==> src/rtl/boot_pkg.sv <==
// Shared constants and state encoding for the UART boot loader.
package boot_pkg;
  localparam int BYTES_PER_WORD = 4;
  localparam int TO_W           = 32;
  localparam int WC_W           = 16;

  typedef logic [1:0] state_t;
  localparam state_t S_HDR  = 2'd0;
  localparam state_t S_BODY = 2'd1;
  localparam state_t S_DONE = 2'd2;
  localparam state_t S_ERR  = 2'd3;
endpackage

==> src/rtl/uart_boot_loader_word_packer.sv <==
// Assembles UART bytes MSB-first into 32-bit words; word_valid is combinational
// on the strobe that delivers the last byte so the top can register the write.
module word_packer
  import boot_pkg::*;
(
  input  logic        sysclk,
  input  logic        rst,
  input  logic        en,
  input  logic        rx_valid,
  input  logic [7:0]  rx_data,
  output logic        word_valid,
  output logic [31:0] word,
  output logic [1:0]  byte_idx
);
  logic [23:0] acc;

  assign word_valid = en && rx_valid && (byte_idx == 2'(BYTES_PER_WORD - 1));
  assign word       = {acc, rx_data};

  always_ff @(posedge sysclk or negedge rst) begin
    if (!rst) begin
      acc      <= '0;
      byte_idx <= '0;
    end else if (en && rx_valid) begin
      acc      <= {acc[15:0], rx_data};
      byte_idx <= byte_idx + 2'd1;
    end
  end
endmodule

==> src/rtl/uart_boot_loader.sv <==
// Loads a length-prefixed word frame from the UART into data memory, then
// hands the memory port to the CPU and releases it from reset.
module uart_boot_loader
  import boot_pkg::*;
#(
  parameter logic [31:0] BASE_ADDR      = 32'h0000_0000,
  parameter int          MAX_WORDS      = 256,
  parameter int          TIMEOUT_CYCLES = 2_000_000
) (
  input  logic        sysclk,
  input  logic        rst,
  input  logic [7:0]  rx_data,
  input  logic        rx_valid,
  input  logic        cpu_mem_we,
  input  logic [31:0] cpu_mem_addr,
  input  logic [31:0] cpu_mem_wdata,
  output logic        mem_we,
  output logic [31:0] mem_addr,
  output logic [31:0] mem_wdata,
  output logic        cpu_run,
  output logic        load_err
);
  state_t            state;
  logic [WC_W-1:0]   wcnt, n_words, wcnt_nx;
  logic [TO_W-1:0]   to_cnt;
  logic              lw_we, run_q;
  logic [31:0]       lw_addr, lw_wdata;
  logic              pk_en, word_valid, hdr_bad, to_run, timeout_hit;
  logic [31:0]       word;
  logic [1:0]        byte_idx;

  assign pk_en = (state == S_HDR) || (state == S_BODY);

  word_packer u_packer (
    .sysclk     (sysclk),
    .rst        (rst),
    .en         (pk_en),
    .rx_valid   (rx_valid),
    .rx_data    (rx_data),
    .word_valid (word_valid),
    .word       (word),
    .byte_idx   (byte_idx)
  );

  assign wcnt_nx     = wcnt + 1'b1;
  assign hdr_bad     = (word[31:16] != '0) || (word[15:0] > WC_W'(MAX_WORDS));
  assign to_run      = (state == S_BODY) || ((state == S_HDR) && (byte_idx != 2'd0));
  // A strobe in the same cycle as expiry keeps the load alive.
  assign timeout_hit = to_run && !rx_valid && (to_cnt == TO_W'(TIMEOUT_CYCLES));

  always_ff @(posedge sysclk or negedge rst) begin
    if (!rst) begin
      state    <= S_HDR;
      wcnt     <= '0;
      n_words  <= '0;
      to_cnt   <= '0;
      lw_we    <= 1'b0;
      lw_addr  <= '0;
      lw_wdata <= '0;
      run_q    <= 1'b0;
    end else begin
      lw_we <= 1'b0;
      // run lags S_DONE by one cycle so the final loader write reaches memory.
      run_q <= (state == S_DONE);
      if (rx_valid)    to_cnt <= '0;
      else if (to_run) to_cnt <= to_cnt + 1'b1;

      if (timeout_hit) begin
        state <= S_ERR;
      end else if (word_valid) begin
        case (state)
          S_HDR: begin
            if (hdr_bad) begin
              state <= S_ERR;
            end else begin
              lw_we    <= 1'b1;
              lw_addr  <= BASE_ADDR;
              lw_wdata <= word;
              n_words  <= word[15:0];
              wcnt     <= '0;
              state    <= (word[15:0] == '0) ? S_DONE : S_BODY;
            end
          end
          S_BODY: begin
            lw_we    <= 1'b1;
            lw_addr  <= BASE_ADDR + {14'd0, wcnt_nx, 2'b00};
            lw_wdata <= word;
            wcnt     <= wcnt_nx;
            if (wcnt_nx == n_words) state <= S_DONE;
          end
          default: ;
        endcase
      end
    end
  end

  assign cpu_run   = run_q;
  assign load_err  = (state == S_ERR);
  assign mem_we    = run_q ? cpu_mem_we    : (lw_we && (state != S_ERR));
  assign mem_addr  = run_q ? cpu_mem_addr  : lw_addr;
  assign mem_wdata = run_q ? cpu_mem_wdata : lw_wdata;
endmodule

==> config.mk <==
export PLATFORM = ihp-sg13g2
export DESIGN_NAME = uart_boot_loader
export DESIGN_NICKNAME = d
export VERILOG_FILES = /design/src/rtl/boot_pkg.sv /design/src/rtl/uart_boot_loader_word_packer.sv /design/src/rtl/uart_boot_loader.sv
export SDC_FILE = /design/constraint.sdc
export NUM_CORES = 1
export LEC_CHECK = 0
export ABC_AREA = 1
export BUFFER_PORTS_ARGS = -buffer_cell sg13g2_buf_2
export CORE_MARGIN = 20
export CORE_UTILIZATION = 60
export CTS_CLUSTER_DIAMETER = 60
export DETAILED_ROUTE_END_ITERATION = 8
export HOLD_SLACK_MARGIN = 0.02
export PLACE_DENSITY_LB_ADDON = 0.3
export SETUP_SLACK_MARGIN = 0.4
export SLEW_MARGIN = 20
export SYNTH_ARGS = -nofsm -noshare
export SYNTH_HDL_FRONTEND = slang
export SYNTH_SLANG_ARGS = --single-unit
==> constraint.sdc <==
create_clock -name sysclk -period 3.69 [get_ports sysclk]
set_input_delay 0.9225 -clock sysclk [delete_from_list [all_inputs] [get_ports sysclk]]
set_output_delay 0.9225 -clock sysclk [all_outputs]
set_load 0.05 [all_outputs]
Word-level counts from Yosys, hierarchy flattened
Cells that the tools add are included.
{"block": "word_totals", "in_bits": 76, "ff_bits": 158, "elab_cells": 67, "out_inout_bits": 67}
{"block": "op_classes", "reduce_logical": 21, "add_sub_neg": 3, "bitwise_logic": 2, "n_eq_ne": 9, "mux": 21, "n_lt_le_gt_ge": 1}
{"operator": "2-to-1 mux 32 bit", "n": 6}
{"operator": "one-hot mux 32 bit (2 select lines)", "n": 2}
{"operator": "adder 32 x 1 -> 32 bit (second input constant)", "n": 1}
{"operator": "equality test 32 x 21 -> 1 bit (second input constant)", "n": 1}
{"operator": "one-hot mux 16 bit (2 select lines)", "n": 1}
{"operator": "adder 16 x 1 -> 16 bit (second input constant)", "n": 1}
{"operator": "equality test 16 bit", "n": 1}
{"operator": "greater-than comparator 16 x 9 -> 1 bit (second input constant)", "n": 1}
{"operator": "zero test 16 bit", "n": 1}
{"operator": "2-to-1 mux 16 bit", "n": 1}
{"operator": "nonzero test 16 bit", "n": 1}
{"operator": "2-to-1 mux 2 bit", "n": 5}
{"operator": "AND reduction 4 bit", "n": 2}
{"operator": "nonzero test 2 bit", "n": 4}
{"operator": "equality test 2 bit (second input constant)", "n": 3}
{"operator": "logical AND 1 bit", "n": 6}
{"operator": "2-to-1 mux 1 bit", "n": 4}
{"operator": "!= test 2 bit (second input constant)", "n": 2}
{"operator": "one-hot mux 2 bit (2 select lines)", "n": 1}
{"operator": "logical OR 1 bit", "n": 3}
{"operator": "!= test 3 x 2 -> 1 bit (second input constant)", "n": 1}
{"operator": "AND reduction 3 bit", "n": 1}
{"operator": "nonzero test 3 bit", "n": 1}
{"operator": "adder 2 x 1 -> 2 bit (second input constant)", "n": 1}
{"operator": "5 further kinds", "n": 6}

Longest topological paths before layout
{"block": "logic_depth", "depth_word": 7, "depth_mapped": 23, "depth_no_buf": 22}

Cells and area by module
A second synthesis with hierarchy kept.
{"block": "unflattened", "hier_cells": 782, "hier_area_um2": 11956.9}
{"mod": "uart_boot_loader", "n_inst": 1, "cells_per_inst": 671, "area_each_um2": 10028.2, "seq_area_each_um2": 4898.9}
{"mod": "word_packer", "n_inst": 1, "cells_per_inst": 111, "area_each_um2": 1928.7, "seq_area_each_um2": 1273.7}

Least setup slack after synthesis
Ideal clock, no wire load.
{"block": "synth_timing", "path_type": "input port to flip-flop", "start": "input rx_valid", "end": "register lw_wdata[10]", "path_slack_ns": 1.476, "stages": 11, "arrival_time_ns": 2.090, "n_path_buf": 4, "setup_ns": 0.124, "t_required_ns": 3.566, "cell_sequence": "buf_1 -> inv_1 -> nor3_1 -> nand2_1 -> inv_1 -> nand2_1 -> nand2_1 -> buf_1 -> buf_1 -> buf_1 -> o21ai_1"}
{"block": "synth_via", "elab_chain_cells": 5, "elab_cells_between_ends": 7, "classes_between": "bitwise: 1; reduce/logical: 6"}
{"item": "start, declared", "line": "uart_boot_loader.sv:13", "text": "input logic rx_valid,"}
{"item": "zero test 1 bit", "line": "uart_boot_loader.sv:49", "text": "assign timeout_hit = to_run && !rx_valid && (to_cnt == TO_W'(TIMEOUT_CYCLES));"}
{"item": "logical AND 1 bit (2 in a row)", "line": "uart_boot_loader.sv:49"}
{"item": "NOT 1 bit (no line)"}
{"item": "AND reduction 4 bit (no line) (*)"}
{"item": "end signal, assigned", "line": "uart_boot_loader.sv:78", "text": "lw_wdata <= word;"}
{"item": "end signal, assigned", "line": "uart_boot_loader.sv:87", "text": "lw_wdata <= word;"}
{"item": "end, declared", "line": "uart_boot_loader.sv:27", "text": "logic [31:0] lw_addr, lw_wdata;"}
Every way passes the cells marked *; elsewhere a longest branch is shown, timed or not.
A chain may end at the register's enable or synchronous reset.

Worst setup path in the final report
{"block": "layout_timing", "start": "register run_q (netlist: cpu_run)", "end": "output mem_we"}
{"block": "layout_via", "elab_chain_cells": 1}
{"item": "start, declared", "line": "uart_boot_loader.sv:26", "text": "logic lw_we, run_q;"}
{"item": "start signal, assigned", "line": "uart_boot_loader.sv:64", "text": "run_q <= (state == S_DONE);"}
{"item": "2-to-1 mux 1 bit", "line": "uart_boot_loader.sv:99", "text": "assign mem_we = run_q ? cpu_mem_we : (lw_we && (state != S_ERR));"}
{"item": "end, declared", "line": "uart_boot_loader.sv:17", "text": "output logic mem_we,"}
Every way passes these cells.

==> impl_metrics.py <==
metrics = {
    "run_status": {
        "outcome": "finished, violations left",
        "violations": "fanout limit",
    },
    "floorplan": {
        "die_h_um": 181.1,
        "core.rowCount": 36,
        "die_area_um2": 32780,
        "die_w_um": 181.1,
        "start_util_pct": 62.37,
        "taps": 0,
        "core-area_um2": 19140,
        "ios": 143,
    },
    "yosys": {
        "yosys.area.top_type": "dfrbpq_1",
        "syn_avg_cell_area_um2": 14.35,
        "synth.area.top_cells": "dfrbpq_1 52%, nand2_1 12%, o21ai_1 9.0%, inv_1 5.8%, nor2_1 4.0%",
        "synth_cells": 832,
        "yosysSeqAreaShare_pct": 51.71,
        "syn_nets": 908,
        "yosysWarnings": 1,
        "synth_area_um2": 11940,
        "netlist-cell-type-count": 31,
        "ys_seq_elements": 126,
        "synth_top_area_share_pct": 51.71,
    },
    "layout": {
        "drive_above_1_share_pct": 20.99,
        "synthToLayoutAreaGrowth_pct": 24.84,
        "final_cell_mix": "192 x nand2_1, 142 x buf_2, 130 x inv_1",
        "fin_nets": 1129,
        "final-instance-count-excl-fill": 1053,
        "layout_commonest_cell": "nand2_1",
        "diodes": 0,
    },
    "worst_setup_path": {
        "rr_worst_depth": 16,
        "crit_path_top_delay_cell": "dfrbpq_1",
        "cp.arrival_ns": 1.61,
        "worstReg2RegStart": "lw_addr[2]",
        "slowest_delay_ns": 0.27,
        "crit_fanout": 8,
        "r2r_slack_ns": 1.41,
        "path_cells": "buf_1 -> buf_1 -> buf_1 -> buf_1 -> nand2_1 -> o21ai_1 -> buf_2",
        "path_class": "register to output port",
        "worst_path_most_repeated_cell": "buf_1",
        "crit_family": "buffers and inverters",
        "end_kind": "output port",
        "startpoint_type": "register",
        "path_buf_inv": 5,
        "crit_required_ns": 2.77,
        "rr_endpoint": "state[0]",
    },
    "sta": {
        "worst_pin_slew_ns": 0.3233,
        "rsz0062_at_grt": "false",
        "drv_slew": 0,
        "min_period_over_period_pct": 68.71,
        "period_needed_ns": 2.535,
        "relSlewSlack_pct": 87.11,
        "hold_viol_final": 0,
        "hold_ws_ns": 0.2874,
        "fmax_mhz": 394.4,
        "fin_skew_ns": 0.01673,
        "setup_viol": 0,
        "final.setup.tns_ns": 0,
        "drv_fanout": 1,
    },
    "run": {
        "maxCapViolCount": 0,
    },
    "detailed_routing": {
        "drt_first_pass_iters": 5,
        "avgViaCountPerCell": 5.803,
        "totalWireLength_mm": 23.90,
        "drt_iter0_markers": 268,
        "via_count": 6111,
        "avgRoutedWirePerCell_um": 22.69,
        "ant_nets": 0,
        "drcViolationCount": 0,
    },
    "worst_hold_path": {
        "min_to": "n_words[12]",
        "holdPathStages": 2,
        "holdCritPathClass": "register to register",
        "hp-start": "n_words[12]",
    },
    "power": {
        "switchingPower_mw": 0.6292,
        "p_sw_share_pct": 16.78,
        "p_per_area_nw_per_um2": 251.6,
        "intPower_mw": 3.120,
        "ir_drop_mv": 4.848,
        "power_leakage_nw": 376.3,
        "power_frac_clock_pct": 47.6,
        "seqPwrFrac_pct": 47.7,
        "power_frac_comb_pct": 4.7,
    },
    "clocking": {
        "clockBufferDepth": 3,
        "cts_hold_buf": 0,
        "cts-root-buf": "buf_8",
        "cts_buffers": 49,
        "cts.sinks": 126,
        "post-cts-setup-buffer-count": 0,
        "h-tree-depth": 5,
        "clk_pin_slew_ns": 0.02,
        "clock_latency_ns": 0.37,
        "cts_resized": 0,
        "cts_tree": "built",
    },
    "grt": {
        "grt_overflow": 0,
        "antenna_found_initial": 0,
        "globalRouteTotalUtil_pct": 9.665,
        "grt_pass1_wl_mm": 37.65,
        "grt_pass1_vias": 5851,
        "grt_max_degree": 17,
    },
    "placed_design": {
        "dp.cells": 1002,
        "dp_hpwl_mm": 17.76,
        "io_buffers": 142,
        "routabilityCongestion": 0.5837,
    },
}
## logic make-up after synthesis
kind of cell | Yosys count | share of synthesized area, %
AND/OR/NAND/NOR | 381 | 26.46
AO/OA/AOI/OAI | 138 | 10.56
XOR/XNOR | 12 | 1.459
multiplexers | 8 | 1.216
buffers and inverters | 167 | 8.588
flip-flops | 126 | 51.71
## cell usage after synthesis
master and n:
nand4_1 19, nand3_1 22, a22oi_1 2, nor4_1 12, nor2_2 7, inv_1 128
nor2b_1 5, o21ai_1 118, nor3_2 7, inv_2 1, dfrbpq_1 126, nor3_1 30
xor2_1 2, mux2_1 8, nand2_2 11, nor2_1 66, and2_1 2, nand3b_1 1
and3_1 3, buf_8 2, nand2_1 192, nand2b_1 2, buf_4 1, buf_1 33
xnor2_1 10, buf_2 1, inv_4 1, nor4_2 1, a21oi_2 1, nor2b_2 1
a21oi_1 17
## sequential cells by signal (all words and copies together), names as in the netlist
name,cells
lw_wdata,32
lw_addr,16
u_packer.acc,24
n_words,16
state,2
lw_we,1
cpu_run,1
u_packer.byte_idx,2
to_cnt,32
## worst max path at each step
stage / start / endpoint / slack [ns] / cells past startpoint
4_1_cts: cpu_run / mem_addr[6] / 1.11 / 7
5_1_grt: cpu_run / mem_addr[6] / 1.02 / 7
6_report: cpu_run / mem_we / 1.15 / 7
3_3_place_gp: rx_valid / lw_wdata[28] / 1.13 / 13
3_5_place_dp: rx_valid / lw_wdata[23] / 1.06 / 13
2_1_floorplan: rx_valid / lw_wdata[10] / 1.48 / 11
## final cells by class
type	instances	area (µm²)
clock buffer	49	1504
fill	806	4237
inverter	130	714.9
timing repair buffer	207	1760
multi-input combinational	539	4739
sequential	126	6173
clock inverter	2	10.89
## layer usage
layer   routed length (µm)  part of all wire (%)  track usage, %  vias up
Metal1                   -                     -               -     3205
Metal2               12720                    53           25.24     2672
Metal3                9801                    41           14.30      229
Metal4                1350                   5.6          0.4512        5
Metal5                  26                  0.11               0        -
## power by group through the flow
stage	clock [mW]	sequential, mW	combinational (mW)
2_1_floorplan	0	1.80	0.0912
3_3_place_gp	0	1.80	0.172
3_5_place_dp	0	1.80	0.174
4_1_cts	1.79	1.79	0.176
5_1_grt	1.86	1.79	0.187
6_report	1.79	1.79	0.175
## worst reg2reg max path, delay by kind of cell (launching register included)
family / cells / stage delay (ns)
DFF: 1 / 0.26
and+or+nand+nor: 16 / 1.90
## stage by stage
stage | instance area, µm² | setup slack (ns) | util (%) | total power, mW
after global routing | 14900 | 1.016 | 77.86 | 3.833
after detailed placement | 13390 | 1.062 | 69.95 | 1.974
after CTS | 14900 | 1.108 | 77.86 | 3.758
after floorplan | 11940 | 1.477 | - | 1.889
after global placement | 13390 | 1.128 | 69.95 | 1.972
final | 14900 | 1.155 | 77.86 | 3.749
Note: power is estimated with default switching activity, not from simulation.
